File: config.mk
export PLATFORM = asap7
export DESIGN_NAME = touch_sample_ctrl
export DESIGN_NICKNAME = d
export VERILOG_FILES = /design/src/rtl/touch_sample_ctrl_pkg.sv /design/src/rtl/sync_2ff.sv /design/src/rtl/touch_sample_ctrl.sv
export SDC_FILE = /design/constraint.sdc
export NUM_CORES = 1
export LEC_CHECK = 0
export BUFFER_PORTS_ARGS = -buffer_cell BUFx2_ASAP7_75t_R
export CORE_MARGIN = 1.5
export CORE_UTILIZATION = 45
export CORNER = BC
export CTS_CLUSTER_DIAMETER = 8
export DETAILED_ROUTE_END_ITERATION = 10
export PLACE_DENSITY = 0.68
export REMOVE_ABC_BUFFERS = 1
export SYNTH_ARGS = -nofsm -noshare
export SYNTH_HDL_FRONTEND = slang
export SYNTH_SLANG_ARGS = --single-unit
export TNS_END_PERCENT = 5
File: constraint.sdc
# times in ps, capacitances in fF
create_clock -name CLK -period 613 [get_ports CLK]
set_input_delay 30.65 -clock CLK [delete_from_list [all_inputs] [get_ports CLK]]
set_output_delay 30.65 -clock CLK [all_outputs]
set_load 5 [all_outputs]
File: src/rtl/touch_sample_ctrl_pkg.sv
// touch_sample_ctrl_pkg: shared state encoding, ADC channel codes and parameter defaults
package touch_sample_ctrl_pkg;
   typedef enum logic [2:0] {IDLE, WAIT_PER, START_X, WAIT_X, START_Y, WAIT_Y, COMMIT} state_t;
   localparam logic CH_X = 1'b0;
   localparam logic CH_Y = 1'b1;
   localparam int SAMPLE_PERIOD_DEF = 50000;
   localparam int TIMEOUT_DEF = 1024;
   localparam int ADC_W = 12;
endpackage

File: src/rtl/sync_2ff.sv
// sync_2ff: two-flop synchronizer, resets to 1 so an unpowered pen line reads as pen-up
module sync_2ff (
   input  logic clk,
   input  logic rst_n,
   input  logic d,
   output logic q
);
   logic s1;
   always_ff @(posedge clk or negedge rst_n)
      if (!rst_n) {q, s1} <= 2'b11;
      else {q, s1} <= {s1, d};
endmodule

File: src/rtl/touch_sample_ctrl.sv
// touch_sample_ctrl: periodic X/Y touch-panel sampling through a shared ADC with timeout and abort
module touch_sample_ctrl
   import touch_sample_ctrl_pkg::*;
#(
   parameter int SAMPLE_PERIOD = SAMPLE_PERIOD_DEF,
   parameter int TIMEOUT       = TIMEOUT_DEF
) (
   input  logic             CLK,
   input  logic             RST_n,
   input  logic             PENIRQ_n,
   output logic             ADC_START,
   output logic             ADC_CH,
   input  logic             ADC_DONE,
   input  logic [ADC_W-1:0] ADC_DATA,
   output logic [ADC_W-1:0] X_COORD,
   output logic [ADC_W-1:0] Y_COORD,
   output logic             COORD_VALID,
   output logic             TOUCHED,
   output logic             ERR
);
   localparam int PW = SAMPLE_PERIOD > 1 ? $clog2(SAMPLE_PERIOD) : 1;
   localparam int TW = TIMEOUT > 1 ? $clog2(TIMEOUT) : 1;
   localparam logic [PW-1:0] P_LAST = PW'(SAMPLE_PERIOD - 1);
   localparam logic [TW-1:0] T_LAST = TW'(TIMEOUT - 1);

   state_t           state, state_n;
   logic             pen_sync, drop, pen_lost, in_wait, in_conv, timeout;
   logic [PW-1:0]    pcnt;
   logic [TW-1:0]    tcnt;
   logic [ADC_W-1:0] x_hold, y_hold;

   sync_2ff u_sync (.clk(CLK), .rst_n(RST_n), .d(PENIRQ_n), .q(pen_sync));

   assign TOUCHED   = ~pen_sync;
   assign in_wait   = state == WAIT_X || state == WAIT_Y;
   assign in_conv   = in_wait || state == START_X || state == START_Y;
   assign ADC_START = state == START_X || state == START_Y;
   assign ADC_CH    = (state == START_Y || state == WAIT_Y) ? CH_Y : CH_X;
   assign pen_lost  = drop | ~TOUCHED;
   // a DONE landing on the last allowed cycle still counts as success
   assign timeout   = in_wait && !ADC_DONE && tcnt == T_LAST;

   always_comb begin
      state_n = state;
      case (state)
         IDLE:     state_n = TOUCHED ? START_X : IDLE;
         WAIT_PER: state_n = !TOUCHED ? IDLE : (pcnt == P_LAST ? START_X : WAIT_PER);
         START_X:  state_n = WAIT_X;
         WAIT_X:   state_n = ADC_DONE ? (pen_lost ? IDLE : START_Y) : (timeout ? IDLE : WAIT_X);
         START_Y:  state_n = WAIT_Y;
         WAIT_Y:   state_n = ADC_DONE ? (pen_lost ? IDLE : COMMIT) : (timeout ? IDLE : WAIT_Y);
         COMMIT:   state_n = WAIT_PER;
         default:  state_n = IDLE;
      endcase
   end

   // period count saturates so a pair overrunning the period restarts at once
   always_ff @(posedge CLK or negedge RST_n)
      if (!RST_n) begin
         state       <= IDLE;
         pcnt        <= '0;
         tcnt        <= '0;
         drop        <= 1'b0;
         x_hold      <= '0;
         y_hold      <= '0;
         X_COORD     <= '0;
         Y_COORD     <= '0;
         COORD_VALID <= 1'b0;
         ERR         <= 1'b0;
      end else begin
         state       <= state_n;
         pcnt        <= state_n == START_X ? '0 : (pcnt == P_LAST ? pcnt : pcnt + 1'b1);
         tcnt        <= (state_n == START_X || state_n == START_Y) ? '0 : tcnt + 1'b1;
         drop        <= state_n == START_X ? 1'b0 : drop | (in_conv & ~TOUCHED);
         if (state == WAIT_X && ADC_DONE) x_hold <= ADC_DATA;
         if (state == WAIT_Y && ADC_DONE) y_hold <= ADC_DATA;
         if (state == COMMIT) begin
            X_COORD <= x_hold;
            Y_COORD <= y_hold;
         end
         COORD_VALID <= state == COMMIT;
         ERR         <= ERR | timeout;
      end
endmodule
==> flow_metrics.tcl, run 1 <==
set metrics [dict create \
    outcome "finished, final reports clean" \
    tritoncts.num_buffers 9 \
    finalCritPeriodShare_pct 36.3 \
    drt-wirelength-per-cell_um 1.54 \
    area.sequential_um2 31.1 \
    vdd.ir_drop.worst_mv 5.25 \
    vias_per_cell 6.06 \
    timing.max_cap.violations 0 \
    totalWireLength_um 866 \
    cts_root_buf "BUFx4_ASAP7_75t_R" \
    buffer_ports.inserted 44 \
    stdcell_count 562 \
    mappedNetlistArea_um2 54.0 \
    fin_crit_ps 222 \
    dp.cells 532 \
    critPathKind "register to register" \
    critical_path_arrival_ps 266 \
    post_route_clock_skew_ps 3.06 \
    rsz0062_at_grt "false" \
    grt_first_pass_wirelength_um 1460 \
    cts_tree "done" \
    cts_sinks 82 \
    worstSkewPairLatency_ps 47 \
    grt_start_max_net_pins 50 \
    ant_nets 0 \
    die_w_um 14.0 \
    floorplan.io_pins 45 \
    dr_total_vias 3403 \
    relSlewSlack_pct 49.3 \
    fin_setup_tns_ps 0 \
    cts-root-to-sink-buffers 2 \
    power_per_cell_area_nw_per_um2 12600 \
    vias_in_the_first_global_route 3111 \
    static-leakage-power_nw 30.4 \
    report.final.setup_viol 0 \
    areaGrowthSynthToFinish_pct 21.2 \
    worst_endpoint_required_time_ps 657 \
    grtUsageTotal_pct 5.59 \
    timing.final.max_slew_violations 0 \
    floorplan.initialDensity_pct 45.9 \
    synth_seq_area_share_pct 57.5 \
    netlist_instances 339 \
    path_max_fanout 15 \
    start_kind "register" \
    die-area_um2 195 \
    cts_resized 0 \
    core.rowCount 40 \
    worst_hold_path_type "input pin to asynchronous set/reset pin" \
    drcViolationCount 0 \
    overflow 0 \
    gp_congestion 0.533 \
    finish.net_count 493 \
    synth.distinct_cells 28 \
    floorplan.core_area_um2 118 \
    antenna_cells_inserted 0 \
    post_route_cells_drive_above_1_share_pct 33.4 \
    hpwlAfterDp_um 605 \
    yosys_register_bits 82 \
    achievable-frequency_mhz 4500 \
    dieHeight_um 14.0 \
    synth_warnings 1 \
    multi_input_logic_area_um2 20.2 \
    worstMarginPinSlew_ps 162 \
    cts.clk_slew.worst_paths_ps 19 \
    detail_route.iter0.violations 58 \
    firstDrtPassIters 3 \
    hold_viol 0 \
    synthesis.area_per_instance_um2 0.159 \
    fill_cells 630 \
    end_kind "register" \
    h-tree-depth 3 \
]
## critical path, stage by stage (launching register included)
cell and delay [ps]:
DFFASRHQNx1_ASAP7_75t_R 58, OR4x1_ASAP7_75t_R 37, OR5x1_ASAP7_75t_R 42, OA21x2_ASAP7_75t_R 25
OR2x6_ASAP7_75t_R 24, OA211x2_ASAP7_75t_R 30
## worst paths after layout
path,start,end,slack [ps],depth (start not counted)
max in group asynchronous,RST_n,u_sync.s1,495,2
max reg2reg,pcnt[0],pcnt[1],391,5
min,RST_n,X_COORD[5],2,1
min reg2reg,u_sync.s1,u_sync.q,32,1
min in group CLK,PENIRQ_n,u_sync.s1,5,3
max,pcnt[0],pcnt[1],391,5
## per-layer routing
| layer | track usage (%) | wire, um | vias to the layer above |
|---|---|---|---|
| M1 | - | - | 1297 |
| M7 | 0 | 0 | - |
| M3 | 10.3 | 406 | 158 |
| M6 | 0 | 0 | 0 |
| M5 | 1.99 | 26 | 0 |
| M2 | 13.8 | 377 | 1915 |
| M4 | 1.52 | 56 | 33 |
## cell usage after synthesis
cell type                instances  share of area [%]
AO221x2_ASAP7_75t_R              1               0.30
OR4x1_ASAP7_75t_R                3               0.57
OR3x4_ASAP7_75t_R                2               0.49
AOI21x1_ASAP7_75t_R              1               0.22
OA21x2_ASAP7_75t_R              53                 10
AO32x1_ASAP7_75t_R               2               0.43
OR2x4_ASAP7_75t_R                1               0.22
OR2x2_ASAP7_75t_R               12                1.9
INVx1_ASAP7_75t_R               36                2.9
OA22x2_ASAP7_75t_R               1               0.27
AND2x2_ASAP7_75t_R               6               0.97
XOR2x2_ASAP7_75t_R               4                1.2
OAI21x1_ASAP7_75t_R              7                1.5
OR3x1_ASAP7_75t_R                8                1.3
BUFx6f_ASAP7_75t_R               1               0.27
OR2x6_ASAP7_75t_R                1               0.32
OR5x1_ASAP7_75t_R                6                1.3
BUFx2_ASAP7_75t_R               12                1.6
AND3x1_ASAP7_75t_R              21                3.4
AO21x1_ASAP7_75t_R               2               0.32
NOR3x1_ASAP7_75t_R               1               0.30
NAND2x1_ASAP7_75t_R             67                 11
BUFx3_ASAP7_75t_R                1               0.16
XNOR2x2_ASAP7_75t_R              2               0.59
DFFASRHQNx1_ASAP7_75t_R         82                 58
NOR2x1_ASAP7_75t_R               3               0.49
TIEHIx1_ASAP7_75t_R              1              0.081
OA211x2_ASAP7_75t_R              2               0.43
## state kept, by name, indices dropped and copies added (netlist names)
name         cells
X_COORD         12
ERR              1
x_hold          12
state            3
u_sync.q         1
Y_COORD         12
COORD_VALID      1
pcnt            16
y_hold          12
tcnt            10
u_sync.s1        1
drop             1
## power by group
| group | leakage, nW | switching [mW] | internal, mW |
|---|---|---|---|
| Clock | 1.98 | 0.0680 | 0.0947 |
| Combinational | 19.1 | 0.157 | 0.155 |
| Sequential | 9.39 | 0.0574 | 0.291 |
## repair_timing
item	4_1_cts	5_1_grt
hold buffers	14	0
setup buffers	0	0
hold endpoints to repair	25	0
## placed cells by master, fill, tap and decap left out, types with 3 or more instances in the layout
master | Yosys | layout
BUFx12_ASAP7_75t_R | 0 | 4
AND3x1_ASAP7_75t_R | 21 | 21
OAI21x1_ASAP7_75t_R | 7 | 7
NOR2x1_ASAP7_75t_R | 3 | 3
INVx1_ASAP7_75t_R | 36 | 36
DFFASRHQNx1_ASAP7_75t_R | 82 | 82
OR3x1_ASAP7_75t_R | 8 | 8
XOR2x2_ASAP7_75t_R | 4 | 4
OA21x2_ASAP7_75t_R | 53 | 53
OR2x2_ASAP7_75t_R | 12 | 12
OR5x1_ASAP7_75t_R | 6 | 6
BUFx4_ASAP7_75t_R | 0 | 9
OR4x1_ASAP7_75t_R | 3 | 3
BUFx2_ASAP7_75t_R | 12 | 58
TIEHIx1_ASAP7_75t_R | 1 | 82
NAND2x1_ASAP7_75t_R | 67 | 67
AND2x2_ASAP7_75t_R | 6 | 6
## cells by family (layout without fill, tap and decap cells)
group | after synthesis | count (layout) | synth area share [%]
XOR/XNOR | 6 | 6 | 1.78
other | 1 | 82 | 0.0810
flip-flops | 82 | 82 | 57.5
AND/OR/NAND/NOR | 131 | 131 | 22.1
buffers and inverters | 50 | 112 | 4.97
AO/OA/AOI/OAI | 69 | 69 | 13.5
## metrics by stage
| step | instance area [um2] | hold WS (ps) | worst slack, ps | util, % | total power [mW] |
|---|---|---|---|---|---|
| floorplan | 56.5 | 4.86 | 358 | - | 0.602 |
| global placement | 62.2 | 31.6 | 399 | 52.8 | 0.661 |
| detailed placement | 62.2 | 31.5 | 395 | 52.8 | 0.665 |
| CTS | 65.5 | 2.79 | 393 | 55.6 | 0.828 |
| global route | 65.5 | 2.56 | 381 | 55.6 | 0.850 |
| finish | 65.5 | 2.17 | 391 | 55.6 | 0.823 |
## layout make-up
| class | count | area share (%) |
|---|---|---|
| clock buffers | 15 | 3.36 |
| clock inverters | 1 | 0.156 |
| inverters | 36 | 2.40 |
| multi-input cells | 206 | 30.9 |
| flip-flops and latches | 82 | 47.5 |
| well taps | 80 | 3.56 |
| tie cells | 82 | 5.48 |
| repair buffers | 60 | 6.72 |
(Power assumes the default switching activity.)
==> run 2: changes to the inputs <==
PLACE_DENSITY = 0.7   (was 0.68)
clock period = 180 ps   (was 613 ps; I/O delays follow)
==> flow_metrics.tcl, run 2 (synthesis gave the netlist of run 1 again) <==
set metrics [dict create \
    cts_root_buf "BUFx4_ASAP7_75t_R" \
    multi_input_logic_area_um2 20.4 \
    firstDrtPassIters 4 \
    power_per_cell_area_nw_per_um2 40300 \
    dieHeight_um 14.0 \
    cts_tree "done" \
    cts.clk_slew.worst_paths_ps 19 \
    grtUsageTotal_pct 6.29 \
    detail_route.iter0.violations 71 \
    floorplan.core_area_um2 118 \
    tritoncts.num_buffers 9 \
    fin_crit_ps 198 \
    achievable-frequency_mhz 5040 \
    h-tree-depth 3 \
    rsz0062_at_grt "true" \
    drcViolationCount 0 \
    worstSkewPairLatency_ps 48 \
    drt-wirelength-per-cell_um 1.50 \
    area.sequential_um2 31.1 \
    hold_viol 0 \
    timing.max_cap.violations 0 \
    crit_path_cell_trace "OR5x1, OR5x1, OR2x2, XNOR2x2, AND2x2" \
    totalWireLength_um 958 \
    layout.cells.most_common "BUFx2_ASAP7_75t_R" \
    relSlewSlack_pct 73.8 \
    worst_hold_path_type "input pin to register" \
    outcome "finished with violations" \
    ant_nets 0 \
    finalCritPeriodShare_pct 110 \
    final_cell_mix "BUFx2_ASAP7_75t_R, DFFASRHQNx1_ASAP7_75t_R, TIEHIx1_ASAP7_75t_R" \
    vdd.ir_drop.worst_mv 16.9 \
    grt_start_max_net_pins 32 \
    vias_in_the_first_global_route 3472 \
    dp_worst_setup_slack_ps -25.6 \
    worst_endpoint_required_time_ps 215 \
    overflow 0 \
    critical_path_arrival_ps 234 \
    grt_first_pass_wirelength_um 1630 \
    crit_path_max_incr_delay_ps 49 \
    vias_per_cell 5.82 \
    finish.net_count 570 \
    floorplan.initialDensity_pct 45.9 \
    fin_ws_ps -18.4 \
    cts-root-to-sink-buffers 2 \
    gp_congestion 0.560 \
    report.final.setup_viol 39 \
    crit_top_cell "OR5x1_ASAP7_75t_R" \
    critical_path_buf_inv_count 0 \
    antenna_cells_inserted 0 \
    dpl-instance-area_um2 66.0 \
    post_route_clock_skew_ps 3.68 \
    hpwlAfterDp_um 653 \
    crit_slowest_cell "DFFASRHQNx1_ASAP7_75t_R" \
    worst_path_dominant_cell_family "simple AND/OR/NAND/NOR gates" \
    largest_register "pcnt" \
    worstMarginPinSlew_ps 84.0 \
    core.rowCount 40 \
    design_area_um2 72.3 \
    dr_total_vias 3718 \
    static-leakage-power_nw 38.1 \
    end_kind "register" \
    start_kind "register" \
    largest_reg_flops 16 \
    critPathKind "register to register" \
    die_w_um 14.0 \
    fill_cells 599 \
    areaGrowthSynthToFinish_pct 33.8 \
    violations_in_the_final_reports "negative setup slack" \
    post_route_cells_drive_above_1_share_pct 43.3 \
    buffer_ports.inserted 44 \
    die-area_um2 195 \
    floorplan.io_pins 45 \
    path_max_fanout 4 \
    cts_sinks 82 \
    timing.final.max_slew_violations 0 \
]
==> run 2: worst reg2reg max path: stages (launching register included) <==
cell and delay (ps):
DFFASRHQNx1_ASAP7_75t_R 49, OR5x1_ASAP7_75t_R 43, OR5x1_ASAP7_75t_R 37, OR2x2_ASAP7_75t_R 23, XNOR2x2_ASAP7_75t_R 21, AND2x2_ASAP7_75t_R 14
==> run 2: routing by layer <==
metal	vias to the layer above	global-route usage (%)	routed length, um
M1	1452	-	-
M2	2049	15.7	403
M3	183	11.5	443
M4	34	1.84	80
M5	0	2.08	30
M6	0	0	0
M7	-	0	0
==> run 2: final timing paths <==
| kind | startpoint | end | slack (ps) | cells past startpoint |
|---|---|---|---|---|
| setup / recovery | pcnt[0] | pcnt[13] | -18 | 5 |
| hold / removal | ADC_DONE | state[2] | 4 | 4 |
| setup reg to reg | pcnt[0] | pcnt[13] | -18 | 5 |
| hold reg to reg | u_sync.s1 | u_sync.q | 32 | 1 |
| max in group asynchronous | RST_n | pcnt[1] | 133 | 5 |
| min in group asynchronous | RST_n | u_sync.q | 8 | 5 |
==> run 2: through the flow <==
stage / setup TNS (ps) / power [mW] / hold WS [ps] / std cells / utilization, %
5_1_grt: -550 / 3.01 / 1.85 / 639 / 61.3
6_report: -381 / 2.91 / 3.74 / 639 / 61.3
3_3_place_gp: -327 / 2.36 / 10.1 / 570 / 56.0
4_1_cts: -382 / 2.92 / 1.73 / 638 / 61.1
2_1_floorplan: -2593 / 2.05 / -16.8 / 406 / -
3_5_place_dp: -396 / 2.37 / 10.1 / 570 / 56.0
==> run 2: power breakdown <==
group / total (mW) / switching (mW) / internal (mW)
Clock: 0.495 / 0.237 / 0.259
Combinational: 1.26 / 0.608 / 0.655
Sequential: 1.15 / 0.164 / 0.991
==> run 2: repair_timing <==
action | CTS | global route
hold buffers | 46 | 0
resized for setup | 3 | 7
endpoints found under the hold margin | 54 | 0
setup endpoints to repair | 44 | 57
setup buffers | 5 | 1
cloned | 1 | 0
pin swaps | 24 | 8
==> run 2: layout make-up <==
cell class,instances,share of cell area (%)
Clock inverter,2,0.262
Sequential cell,82,43.0
Inverter,36,2.20
Clock buffer,14,2.50
Timing Repair Buffer,136,15.6
Tap cell,80,3.23
Tie cell,82,4.96
Multi-Input combinational cell,207,28.3
==> run 3: changes to the inputs <==
SETUP_SLACK_MARGIN = 50.0   (was not set)
==> flow_metrics.tcl, run 3 (synthesis gave the netlist of run 1 again) <==
set metrics [dict create \
    outcome "finished with violations" \
    violations_in_the_final_reports "negative setup slack" \
    end_kind "register" \
    floorplan.io_pins 45 \
    achievable-frequency_mhz 5040 \
    design_area_um2 73.5 \
    vias_per_cell 5.87 \
    worst_endpoint_required_time_ps 215 \
    areaGrowthSynthToFinish_pct 36.0 \
    critical_path_buf_inv_count 0 \
    critPathKind "register to register" \
    cts_root_buf "BUFx4_ASAP7_75t_R" \
    gp_congestion 0.560 \
    p_int_mw 1.96 \
    grt_start_max_net_pins 32 \
    power.share.sequential_pct 38.9 \
    largest_register "pcnt" \
    drt-wirelength-per-cell_um 1.50 \
    crit_path_max_incr_delay_ps 49 \
    vdd.ir_drop.worst_mv 17.8 \
    critical_path_arrival_ps 234 \
    core.rowCount 40 \
    die_w_um 14.0 \
    area.sequential_um2 31.1 \
    floorplan.initialDensity_pct 45.9 \
    fin_ws_ps -18.5 \
    cts_sinks 82 \
    ant_nets 0 \
    fill_cells 600 \
    clockPowerShare_pct 16.6 \
    finalCritPeriodShare_pct 110 \
    p_switching_mw 1.03 \
    largest_reg_flops 16 \
    static-leakage-power_nw 40.0 \
    post_route_clock_skew_ps 3.69 \
    grt_first_pass_wirelength_um 1640 \
    dr_total_vias 3759 \
    multi_input_logic_area_um2 20.8 \
    finish.net_count 571 \
    firstDrtPassIters 3 \
    rsz0062_at_grt "true" \
    dpl-instance-area_um2 66.0 \
    cts_tree "done" \
    fin_setup_tns_ps -375 \
    combinationalPowerShare_pct 44.6 \
    die-area_um2 195 \
    h-tree-depth 3 \
    worstSkewPairLatency_ps 48 \
    start_kind "register" \
    worstMarginPinSlew_ps 82.7 \
    sw_frac_of_total_pct 34.4 \
    antenna_cells_inserted 0 \
    timing.final.max_slew_violations 0 \
    path_max_fanout 4 \
    drcViolationCount 0 \
    vias_in_the_first_global_route 3488 \
    crit_slowest_cell "DFFASRHQNx1_ASAP7_75t_R" \
    grtUsageTotal_pct 6.31 \
    dp.cells 570 \
    report.final.setup_viol 40 \
    overflow 0 \
    post_route_cells_drive_above_1_share_pct 44.8 \
    crit_path_cell_trace "OR5x1, OR5x1, OR2x2, XNOR2x2, AND2x2" \
    floorplan.core_area_um2 118 \
    relSlewSlack_pct 74.2 \
    cts.clk_slew.worst_paths_ps 19 \
    stdcell_count 640 \
    buffer_ports.inserted 44 \
    hpwlAfterDp_um 653 \
    fin_crit_ps 199 \
    worst_hold_path_type "input pin to register" \
    crit_top_cell "OR5x1_ASAP7_75t_R" \
    tritoncts.num_buffers 9 \
    hold_viol 0 \
    power_per_cell_area_nw_per_um2 40700 \
    totalWireLength_um 960 \
    detail_route.iter0.violations 74 \
    timing.max_cap.violations 0 \
    worst_path_dominant_cell_family "simple AND/OR/NAND/NOR gates" \
    final_cell_mix "DFFASRHQNx1_ASAP7_75t_R, TIEHIx1_ASAP7_75t_R, BUFx3_ASAP7_75t_R" \
    cts-root-to-sink-buffers 2 \
    dieHeight_um 14.0 \
]
-- run 3: changes by cell type in the layout (fill, tap and decap cells not counted), sizes merged --
cell,delta
BUF,+1
-- run 3: through the flow --
step	power [mW]	hold WS (ps)	worst slack (ps)	util, %
3_5_place_dp	2.37	10.1	-25.6	56.0
2_1_floorplan	2.05	-16.8	-75.2	-
6_report	2.99	3.58	-18.5	62.4
5_1_grt	3.09	2.03	-21.9	62.4
4_1_cts	2.94	1.36	-18.1	61.8
3_3_place_gp	2.36	10.1	-23.5	56.0
-- run 3: worst paths after layout --
check	startpoint	end	slack, ps	cells after the start
worst max register to register	pcnt[0]	pcnt[13]	-19	5
worst max-delay path	pcnt[0]	pcnt[13]	-19	5
max in group asynchronous	RST_n	pcnt[4]	134	5
min in group asynchronous	RST_n	u_sync.s1	8	5
worst min register to register	u_sync.s1	u_sync.q	32	1
worst min-delay path	ADC_DONE	state[2]	4	4
-- run 3: timing repair --
item,4_1_cts,5_1_grt
hold endpoints to repair,54,0
endpoints found under the setup margin,86,108
hold buffers,46,0
setup buffers,6,1
gates cloned,1,0
pin swaps,32,15
resized for setup,20,29
-- run 3: worst register-to-register path, delay by kind of cell, from the launching register on --
| family | cells | stage delay [ps] |
|---|---|---|
| xor gates and xnor gates | 1 | 21 |
| and+or+nand+nor | 4 | 117 |
| DFF | 1 | 49 |
-- run 3: area by class of cell --
class / count / area share [%]
Sequential cell: 82 / 42.3
Multi-Input combinational cell: 207 / 28.4
Timing Repair Buffer: 137 / 16.4
Tie cell: 82 / 4.88
Tap cell: 80 / 3.18
Clock buffer: 14 / 2.46
Inverter: 36 / 2.18
Clock inverter: 2 / 0.258
-- run 3: power groups by stage --
stage	clock (mW)	sequential, mW	combinational [mW]
after global routing	0.521	1.18	1.39
after floorplan	0	1.19	0.865
after detailed placement	0	1.18	1.20
after CTS	0.501	1.16	1.28
after global placement	0	1.17	1.19
final	0.495	1.16	1.33
-- run 3: per-layer routing --
metal / wire length (um) / global-route usage, % / vias up
M7: 0 / 0 / -
M6: 0 / 0 / 0
M5: 29 / 2.08 / 0
M4: 83 / 1.90 / 34
M3: 449 / 11.5 / 172
M2: 397 / 15.7 / 2099
M1: - / - / 1454
